`config.mk`:
```
export PLATFORM = asap7
export DESIGN_NAME = weight_assembler
export DESIGN_NICKNAME = d
export VERILOG_FILES = /design/src/rtl/weight_assembler.sv
export SDC_FILE = /design/constraint.sdc
export NUM_CORES = 1
export LEC_CHECK = 0
export BUFFER_PORTS_ARGS = -buffer_cell BUFx3_ASAP7_75t_R
export CAP_MARGIN = 20
export CORE_ASPECT_RATIO = 0.9
export CORE_MARGIN = 2.5
export CORE_UTILIZATION = 35
export CORNER = BC
export DETAILED_ROUTE_END_ITERATION = 8
export SLEW_MARGIN = 10
export SYNTH_ARGS = -nofsm -noshare
export SYNTH_HDL_FRONTEND = slang
export SYNTH_SLANG_ARGS = --single-unit
```
`constraint.sdc`:
```
# times in ps, capacitances in fF
create_clock -name clk -period 160 [get_ports clk]
set_input_delay 8 -clock clk [delete_from_list [all_inputs] [get_ports clk]]
set_output_delay 8 -clock clk [all_outputs]
set_load 2 [all_outputs]
```
`src/rtl/weight_assembler.sv`:
```
// Rebuilds an N-bit word from a set-bit count and an ascending stream of
// set-bit locations, presenting the result on a held valid/ready output.
module weight_assembler #(
    parameter int unsigned N  = 8,
    parameter int unsigned LW = $clog2(N),
    parameter int unsigned CW = $clog2(N + 1)
) (
    input  logic          clk,
    input  logic          rst,
    input  logic          start,
    input  logic [CW-1:0] pc,
    output logic          busy,
    input  logic          loc_valid,
    input  logic [LW-1:0] loc,
    output logic          loc_ready,
    output logic [N-1:0]  r_out,
    output logic          err,
    output logic          out_valid,
    input  logic          out_ready
);

    typedef enum logic [1:0] {
        IDLE    = 2'd0,
        COLLECT = 2'd1,
        DONE    = 2'd2
    } state_t;

    state_t        state;
    logic [CW-1:0] rem;
    logic [LW-1:0] last_loc;
    logic          have_prev;
    logic          beat;
    logic          pc_over;
    logic          pc_zero;

    assign beat    = loc_valid && loc_ready;
    assign pc_over = (pc > CW'(N));
    assign pc_zero = (pc == '0);

    // r_out doubles as the accumulator, so it shows the partial word during COLLECT
    always_ff @(posedge clk) begin
        if (rst) begin
            state     <= IDLE;
            r_out     <= '0;
            err       <= 1'b0;
            out_valid <= 1'b0;
            loc_ready <= 1'b0;
            busy      <= 1'b0;
            rem       <= '0;
            last_loc  <= '0;
            have_prev <= 1'b0;
        end else begin
            case (state)
                IDLE: begin
                    if (start) begin
                        r_out     <= '0;
                        rem       <= pc;
                        err       <= pc_over;
                        last_loc  <= '0;
                        have_prev <= 1'b0;
                        busy      <= 1'b1;
                        if (pc_zero || pc_over) begin
                            state     <= DONE;
                            out_valid <= 1'b1;
                        end else begin
                            state     <= COLLECT;
                            loc_ready <= 1'b1;
                        end
                    end
                end
                COLLECT: begin
                    if (beat) begin
                        r_out <= r_out | (N'(1) << loc);
                        // Non-ascending location (including duplicates) flags the frame
                        if (have_prev && (loc <= last_loc)) begin
                            err <= 1'b1;
                        end
                        last_loc  <= loc;
                        have_prev <= 1'b1;
                        if (rem != '0) begin
                            rem <= rem - CW'(1);
                        end
                        if (rem <= CW'(1)) begin
                            state     <= DONE;
                            loc_ready <= 1'b0;
                            out_valid <= 1'b1;
                        end
                    end
                end
                DONE: begin
                    if (out_ready) begin
                        state     <= IDLE;
                        out_valid <= 1'b0;
                        busy      <= 1'b0;
                    end
                end
                default: begin
                    state     <= IDLE;
                    out_valid <= 1'b0;
                    loc_ready <= 1'b0;
                    busy      <= 1'b0;
                end
            endcase
        end
    end

endmodule

```
==> results.sh, run 1 <==
export IMPL_m2_length_um=132
export IMPL_cp_max_fo=6
export IMPL_num_vias=1288
export IMPL_yosysMostFrequentCell="DFFHQNx1"
export IMPL_yosys_top_cells_count="DFFHQNx1 (22), INVx1 (18), OR3x1 (11), AOI21x1 (9)"
export IMPL_worstSetupPathType="reg -> reg"
export IMPL_clock_path_buffers=2
export IMPL_drtIter0Drc=17
export IMPL_synth_warnings=1
export IMPL_placed_cells=205
export IMPL_power_internal_w=0.0003281
export IMPL_crit_chain="BUFx6f -> INVx6 -> OR4x1 -> OR2x2 -> OR3x1 -> AOI21x1"
export IMPL_syn_avg_cell_area_um2=0.1262
export IMPL_ys_ff_latch=22
export IMPL_clock_latency_ps=36
export IMPL_grt_pass1_wl_um=583
export IMPL_slowest_stage="DFFHQNx1"
export IMPL_synthTopCellsByArea="DFFHQNx1 (40%), AOI21x1 (6.6%), OR3x1 (6.0%), INVx1 (4.9%), AO32x1 (4.4%)"
export IMPL_die_area_um2=138.5
export IMPL_status="finished, final reports clean"
export IMPL_grt_max_degree=13
export IMPL_drtAntennaViolNets=0
export IMPL_slew_headroom_pct=83.04
export IMPL_finalNetCount=187
export IMPL_rows=23
export IMPL_power_net_switching_w=0.0001355
export IMPL_p_leak_nw=13.78
export IMPL_fin_cells=220
export IMPL_required_ps=186
export IMPL_ctsHtreeMaxLevel=1
export IMPL_synthCells=127
export IMPL_num_antenna_cells=0
export IMPL_gp_congestion=0.4828
export IMPL_peakVddDrop_v=0.006117
export IMPL_wl_m4_um=34
export IMPL_power_frac_seq_pct=49.8
export IMPL_grt_pass1_vias=1255
export IMPL_hp_class="in -> reg"
export IMPL_dpl_worst_slack_ps=-1.218
export IMPL_drive_gt1_share_pct=43.68
export IMPL_port_buffer_count=23
export IMPL_synth_area_um2=16.02
export IMPL_drcViolationCount=0
export IMPL_critical_path_startpoint_type="flip-flop"
export IMPL_dp_hpwl_um=294.2
export IMPL_max_freq_mhz=6318
export IMPL_die_h_um=11.42
export IMPL_grt_overflow_total=0
export IMPL_arrival_ps=184
export IMPL_post_route_min_period_ps=158.3
export IMPL_synthFlopType="DFFHQNx1"
export IMPL_ys_async_sr_fraction_pct=0
export IMPL_top_level_ports=24
export IMPL_worstMarginPinSlew_ps=54.26
export IMPL_p_sw_share_pct=29.22
export IMPL_cap_viol_max_count=0
export IMPL_yosysTopAreaCell="DFFHQNx1"
export IMPL_hold_viol_final=0
export IMPL_netlist_area_leader_share_pct=40.04
export IMPL_track_usage_pct=3.169
export IMPL_grt_setup_unrepaired="true"
export IMPL_setup_viol=0
export IMPL_route_m3_wl_um=171
export IMPL_cts_buffers=3
export IMPL_worst_slack_ps=1.725
export IMPL_start_util_pct=36.47
export IMPL_vias_per_cell=5.855
export IMPL_clock_skew_final_ps=3.165
export IMPL_slew_violations=0
export IMPL_max_stage_delay_ps=43
export IMPL_critPathCaptureType="flip-flop"
export IMPL_placedInstanceArea_um2=20.22
export IMPL_core_area_um2=43.93
export IMPL_ys_seq_area_share_pct=40.04
export IMPL_cts_sinks=22
export IMPL_pwr_share_clk_pct=23.0
export IMPL_clk_pin_slew_ps=29
export IMPL_finalCritPeriodShare_pct=98.92
export IMPL_die_x_um=12.13
export IMPL_area_delta_synth_final_pct=34.58
export IMPL_synth_cell_types=29
export IMPL_powerDensity_mw_per_mm2=21500
export IMPL_dr_pass1_iters=2
export IMPL_combPwrFrac_pct=27.2
export IMPL_clock_root_buffer="BUFx2"
export IMPL_wl_per_cell_um=1.650
export IMPL_cts_tree="built"
export IMPL_syn_nets=139
export IMPL_final_cell_area_um2=21.56
export IMPL_power_w=0.0004636
export IMPL_wl_um=363
-- power groups by stage --
stage                     Combinational [W]  Clock [W]  Sequential (W)
after CTS                          0.000123   0.000109        0.000231
after detailed placement           0.000117          0        0.000239
after floorplan                   0.0000796          0        0.000240
after global routing               0.000132   0.000113        0.000232
final                              0.000126   0.000107        0.000231
after global placement             0.000117          0        0.000239
-- sequential cells by signal, indices dropped and copies added (netlist names) --
register / cells
r_out: 8
rem: 4
last_loc: 3
state: 2
busy: 1
err: 1
have_prev: 1
loc_ready: 1
out_valid: 1
-- worst max-delay path: cells and delay by family, from the launching register on --
family / cells / cell delay (ps)
simple gates: 3 / 71
compound gates: 1 / 10
flops: 1 / 43
buf+inv: 2 / 22
-- cells in the final DEF, fill, tap and decap left out, types with 2 or more instances in the layout --
cell type   n
AO22x1      3
OR2x2       6
BUFx3      36
NOR2x1      3
DFFHQNx1   21
AND3x1      5
BUFx2      12
AOI21x1     9
AND2x2      5
OR3x1      11
OAI21x1     2
NAND2x1     7
INVx1      18
OA21x2      3
AO32x1      6
OA211x2     2
AO21x1      7
-- kinds of logic (layout without fill, tap and decap cells) --
| kind of cell | count (synthesis) | in the layout | synth area share, % |
|---|---|---|---|
| buffers and inverters | 24 | 71 | 8.189 |
| AND/OR/NAND/NOR | 43 | 43 | 24.11 |
| XOR/XNOR | 1 | 1 | 1.001 |
| flip-flops | 22 | 22 | 40.04 |
| AO/OA/AOI/OAI | 37 | 37 | 26.66 |
-- per-stage QoR --
step | TNS [ps] | util (%) | hold slack, ps
CTS | 0 | 48.29 | 0.009593
floorplan | -10.90 | - | 13.17
detailed placement | -1.909 | 46.03 | 24.49
finish | 0 | 49.09 | 0.7166
global placement | 0 | 46.03 | 24.51
global route | -7.362 | 49.09 | 0.2555
-- per-layer routing --
metal	vias up	part of all wire, %	global-route usage [%]
M6	0	0	0
M3	72	47	5.979
M4	21	9.4	0.8515
M2	656	36	6.731
M1	539	-	-
M7	-	0	0
M5	0	6.6	1.893
-- final cells by class --
type | instances | area [um^2]
Fill cell | 215 | 22.37
Multi-Input combinational cell | 81 | 8.471
Sequential cell | 22 | 6.430
Timing Repair Buffer | 46 | 3.951
Tap cell | 46 | 1.341
Inverter | 21 | 1.035
Clock buffer | 4 | 0.3353
-- repair_timing --
action	in CTS	in global routing
setup buffers	0	2
gates resized for setup	0	3
setup endpoints to repair	0	10
hold buffers	9	0
hold endpoints to repair	14	0
-- final timing paths --
kind / start / to / slack (ps) / depth (start not counted)
min reg2reg: have_prev / have_prev / 37 / 1
max reg2reg: state[1] / r_out[3] / 2 / 6
max: state[1] / r_out[3] / 2 / 6
min: pc[1] / rem[1] / 0.7 / 3
(Power assumes the default switching activity.)
==> run 2: changes to the inputs <==
- CELL_PAD_IN_SITES_DETAIL_PLACEMENT: unset -> 0
- CELL_PAD_IN_SITES_GLOBAL_PLACEMENT: unset -> 2
- CORE_UTILIZATION: 35 -> 31
- PLACE_DENSITY_LB_ADDON: unset -> 0.1
==> results.sh, run 2 (synthesis results as in run 1) <==
export IMPL_status="finished, final reports clean"
export IMPL_largest_reg_flops=8
export IMPL_worstMarginPinSlew_ps=52.52
export IMPL_powerDensity_mw_per_mm2=20920
export IMPL_r2r_start="state[0]"
export IMPL_drtAntennaViolNets=0
export IMPL_cp_top_family="flip-flops"
export IMPL_arrival_ps=190
export IMPL_required_ps=192
export IMPL_route_m3_wl_um=168
export IMPL_num_antenna_cells=0
export IMPL_clk_pin_slew_ps=31
export IMPL_critical_path_startpoint_type="flip-flop"
export IMPL_max_freq_mhz=6297
export IMPL_p_sw_share_pct=30.63
export IMPL_top_level_ports=24
export IMPL_gp_congestion=0.5006
export IMPL_top_register="r_out"
export IMPL_fin_cells=227
export IMPL_drtIter0Drc=4
export IMPL_wl_per_cell_um=1.683
export IMPL_placedInstanceArea_um2=20.37
export IMPL_m2_length_um=159
export IMPL_ctsHtreeMaxLevel=1
export IMPL_grt_pass1_wl_um=636
export IMPL_combPwrFrac_pct=28.4
export IMPL_start_util_pct=32.94
export IMPL_critPathCaptureType="flip-flop"
export IMPL_cts_tree="built"
export IMPL_crit_buf_inv=1
export IMPL_cap_viol_max_count=0
export IMPL_fillers=276
export IMPL_power_frac_seq_pct=50.0
export IMPL_core_area_um2=48.64
export IMPL_clock_root_buffer="BUFx2"
export IMPL_finalNetCount=192
export IMPL_startpoint="state[0]"
export IMPL_grt_pass1_vias=1298
export IMPL_hp_class="in -> reg"
export IMPL_final_cell_area_um2=22.23
export IMPL_die_area_um2=148.7
export IMPL_p_leak_nw=14.54
export IMPL_final_cell_mix="BUFx3 (35), DFFHQNx1 (20), INVx1 (18), BUFx2 (16), OR3x1 (11)"
export IMPL_setup_viol=0
export IMPL_power_internal_w=0.0003227
export IMPL_cts_sinks=22
export IMPL_wl_m4_um=41
export IMPL_placed_cells=208
export IMPL_vias_per_cell=5.705
export IMPL_finalCritPeriodShare_pct=99.26
export IMPL_peakVddDrop_v=0.004561
export IMPL_pwr_share_clk_pct=21.6
export IMPL_dp_hpwl_um=303.9
export IMPL_hold_viol_final=0
export IMPL_crit_chain="INVx3 -> AND4x2 -> AO21x2 -> AO32x1 -> AND2x2"
export IMPL_area_delta_synth_final_pct=38.77
export IMPL_wl_um=382
export IMPL_drcViolationCount=0
export IMPL_clock_path_buffers=2
export IMPL_top_regs="r_out (8), rem (4), last_loc (3)"
export IMPL_rows=24
export IMPL_dr_pass1_iters=3
export IMPL_clock_skew_final_ps=2.695
export IMPL_layout_commonest_cell="BUFx3"
export IMPL_post_route_min_period_ps=158.8
export IMPL_slew_headroom_pct=83.59
export IMPL_cts_buffers=3
export IMPL_power_net_switching_w=0.0001425
export IMPL_num_vias=1295
export IMPL_port_buffer_count=23
export IMPL_clock_latency_ps=36
export IMPL_die_h_um=11.82
export IMPL_die_x_um=12.58
export IMPL_max_stage_delay_ps=58
export IMPL_drive_gt1_share_pct=46.37
export IMPL_cp_max_fo=6
export IMPL_grt_max_degree=14
export IMPL_hp_start="loc[0]"
export IMPL_grt_setup_unrepaired="true"
export IMPL_slew_violations=0
export IMPL_slowest_stage="DFFHQNx2"
export IMPL_worstSetupPathType="reg -> reg"
export IMPL_grt_overflow_total=0
export IMPL_track_usage_pct=3.264
## run 2: cell types whose count changed in the layout (fill, tap and decap cells not counted), sizes merged
cell	previous run	this run
INV	21	22
BUF	50	54
## run 2: per-layer routing
layer	vias up	global-route usage, %	share of wire (%)
M4	16	1.595	11
M3	60	5.982	44
M6	0	0	0
M5	0	0.9410	3.4
M2	670	7.361	42
M7	-	0	0
M1	549	-	-
## run 2: worst paths after layout
path	endpoint	slack (ps)	cells past startpoint
setup / recovery	rem[0]	1	5
hold / removal	r_out[0]	0.9	4
setup reg to reg	rem[0]	1	5
hold reg to reg	r_out[0]	37	1
## run 2: worst register-to-register path: cells and delay by family (launching register included)
family                 cells  stage delay [ps]
flip-flops                 1               58
buffers and inverters      1               10
AND/OR/NAND/NOR            2               43
AO/OA/AOI/OAI              2               43
## run 2: timing repair
action | in CTS | in global routing
hold buffers | 13 | 0
setup endpoints to repair | 12 | 15
endpoints found under the hold margin | 16 | 0
pin swaps | 2 | 7
setup buffers | 2 | 0
resized for setup | 3 | 7
## run 2: area by class of cell
| type | instances | area (um^2) | share of cell area (%) |
|---|---|---|---|
| multi-input combinational | 81 | 8.617 | 38.75 |
| sequential | 22 | 6.444 | 28.98 |
| timing repair buffer | 51 | 4.447 | 20.00 |
| tap | 48 | 1.400 | 6.295 |
| inverter | 21 | 1.035 | 4.656 |
| clock buffer | 3 | 0.2187 | 0.9836 |
| clock inverter | 1 | 0.07290 | 0.3279 |
## run 2: metrics by stage
stage          hold slack [ps]  util (%)  setup slack, ps  setup TNS (ps)  total power, W
3_5_place_dp             25.44     41.88           -2.939          -13.86       0.0003585
2_1_floorplan            13.17         -           -7.105          -10.90       0.0003195
6_report                0.9011     45.71            1.183               0       0.0004652
5_1_grt                 0.3425     45.71           -3.647          -20.65       0.0004826
3_3_place_gp             25.39     41.88           -6.286          -24.96       0.0003590
4_1_cts                0.07683     45.05           0.5545               0       0.0004632
## run 2: power by group through the flow
stage / Sequential [W] / Combinational [W] / Clock (W)
after detailed placement: 0.000241 / 0.000118 / 0
after CTS: 0.000233 / 0.000128 / 0.000103
after global placement: 0.000241 / 0.000118 / 0
after global routing: 0.000234 / 0.000139 / 0.000110
after floorplan: 0.000240 / 0.0000796 / 0
final: 0.000233 / 0.000132 / 0.000101
==> run 3: changes to the inputs <==
- CORE_UTILIZATION: 31 -> 30
==> results.sh, run 3 (synthesis results as in run 1) <==
export IMPL_clock_latency_ps=37
export IMPL_vias_per_cell=5.727
export IMPL_grt_overflow_total=0
export IMPL_finalNetCount=192
export IMPL_die_x_um=12.70
export IMPL_die_h_um=11.93
export IMPL_cts_buffers=3
export IMPL_worstMarginPinSlew_ps=54.16
export IMPL_finalCritPeriodShare_pct=101.1
export IMPL_critPathCaptureType="flip-flop"
export IMPL_top_regs="r_out (8), rem (4), last_loc (3)"
export IMPL_r2r_start="state[1]"
export IMPL_clk_pin_slew_ps=31
export IMPL_max_freq_mhz=6182
export IMPL_cts_tree="built"
export IMPL_num_vias=1300
export IMPL_power_net_switching_w=0.0001421
export IMPL_gp_congestion=0.5018
export IMPL_slew_violations=0
export IMPL_grt_pass1_wl_um=608
export IMPL_violations="setup timing"
export IMPL_post_route_min_period_ps=161.7
export IMPL_drtAntennaViolNets=0
export IMPL_worst_slack_ps=-1.748
export IMPL_area_delta_synth_final_pct=38.04
export IMPL_final_cell_mix="BUFx3 (37), DFFHQNx1 (20), INVx1 (18), BUFx2 (16), OR3x1 (11)"
export IMPL_slew_headroom_pct=83.07
export IMPL_drive_gt1_share_pct=46.37
export IMPL_p_sw_share_pct=30.70
export IMPL_arrival_ps=201
export IMPL_num_antenna_cells=0
export IMPL_fin_tns_setup_ps=-1.748
export IMPL_critical_path_startpoint_type="flip-flop"
export IMPL_wl_m4_um=38
export IMPL_worstSetupPathType="reg -> reg"
export IMPL_cts_sinks=22
export IMPL_port_buffer_count=23
export IMPL_holdWs_ps=1.467
export IMPL_wl_um=388
export IMPL_status="complete, but fails checks"
export IMPL_ctsHtreeMaxLevel=1
export IMPL_power_internal_w=0.0003208
export IMPL_powerDensity_mw_per_mm2=20930
export IMPL_drcViolationCount=0
export IMPL_rows=24
export IMPL_placed_cells=210
export IMPL_pwr_share_clk_pct=21.5
export IMPL_grt_setup_unrepaired="true"
export IMPL_power_frac_seq_pct=50.2
export IMPL_dr_pass1_iters=2
export IMPL_grt_pass1_vias=1250
export IMPL_clock_skew_final_ps=3.186
export IMPL_clock_root_buffer="BUFx2"
export IMPL_combPwrFrac_pct=28.2
export IMPL_die_area_um2=151.6
export IMPL_clock_path_buffers=2
export IMPL_drtIter0Drc=24
export IMPL_grt_max_degree=14
export IMPL_dp_hpwl_um=307.1
export IMPL_top_level_ports=24
export IMPL_start_util_pct=32.48
export IMPL_peakVddDrop_v=0.004508
export IMPL_setup_viol=1
export IMPL_wl_per_cell_um=1.709
export IMPL_hp_class="in -> reg"
export IMPL_power_w=0.0004629
export IMPL_startpoint="state[1]"
export IMPL_cap_viol_max_count=0
export IMPL_cp_max_fo=4
export IMPL_cts_setup_buffers=0
export IMPL_p_leak_nw=14.29
export IMPL_top_register="r_out"
export IMPL_fin_cells=227
export IMPL_largest_reg_flops=8
export IMPL_core_area_um2=49.34
export IMPL_route_m3_wl_um=174
export IMPL_layout_commonest_cell="BUFx3"
export IMPL_m2_length_um=166
export IMPL_required_ps=199
export IMPL_track_usage_pct=3.136
export IMPL_hold_viol_final=0
export IMPL_hp_start="loc[1]"
[run 3: worst paths after layout]
check	to	slack, ps	cells after the start
worst min register to register	r_out[0]	37	1
worst max register to register	err	-2	5
worst max-delay path	err	-2	5
worst min-delay path	r_out[0]	1	4
[run 3: timing repair]
action / CTS / global route
gates cloned: 0 / 0
gates resized for setup: 2 / 5
pin swaps: 4 / 5
hold endpoints to repair: 15 / 0
hold buffers: 13 / 0
setup endpoints to repair: 11 / 15
[run 3: power by group through the flow]
stage / logic [W] / registers (W) / clock network [W]
floorplan: 0.0000796 / 0.000240 / 0
global placement: 0.000120 / 0.000240 / 0
detailed placement: 0.000120 / 0.000240 / 0
CTS: 0.000127 / 0.000233 / 0.000102
global route: 0.000137 / 0.000234 / 0.000107
finish: 0.000131 / 0.000233 / 0.0000997
[run 3: final cells by class]
type / count / area [um^2]
flip-flops and latches: 22 / 6.444
repair buffers: 51 / 4.330
clock buffers: 3 / 0.2187
inverters: 21 / 1.035
well taps: 48 / 1.400
fillers: 272 / 27.22
multi-input cells: 81 / 8.617
clock inverters: 1 / 0.07290
[run 3: worst max-delay path, stage by stage (launching register included)]
cell and delay [ps]:
DFFHQNx2 56, INVx6 7, OR5x1 33, AO21x1 21, AO221x1 21, OA211x2 25
[run 3: stage by stage]
| stage | instance area (um^2) | setup WS, ps | utilization [%] |
|---|---|---|---|
| 2_1_floorplan | 16.05 | -7.105 | - |
| 6_report | 22.12 | -1.748 | 44.83 |
| 3_3_place_gp | 20.48 | -5.213 | 41.52 |
| 5_1_grt | 22.12 | -4.478 | 44.83 |
| 3_5_place_dp | 20.48 | -4.088 | 41.52 |
| 4_1_cts | 21.75 | -1.419 | 44.09 |
[run 3: metal layers]
layer / up-vias / part of all wire [%] / GRT usage, %
M4: 15 / 9.8 / 1.888
M1: 549 / - / -
M7: - / 0 / 0
M3: 59 / 45 / 5.627
M6: 0 / 0 / 0
M2: 677 / 43 / 7.018
M5: 0 / 2.3 / 0.7121
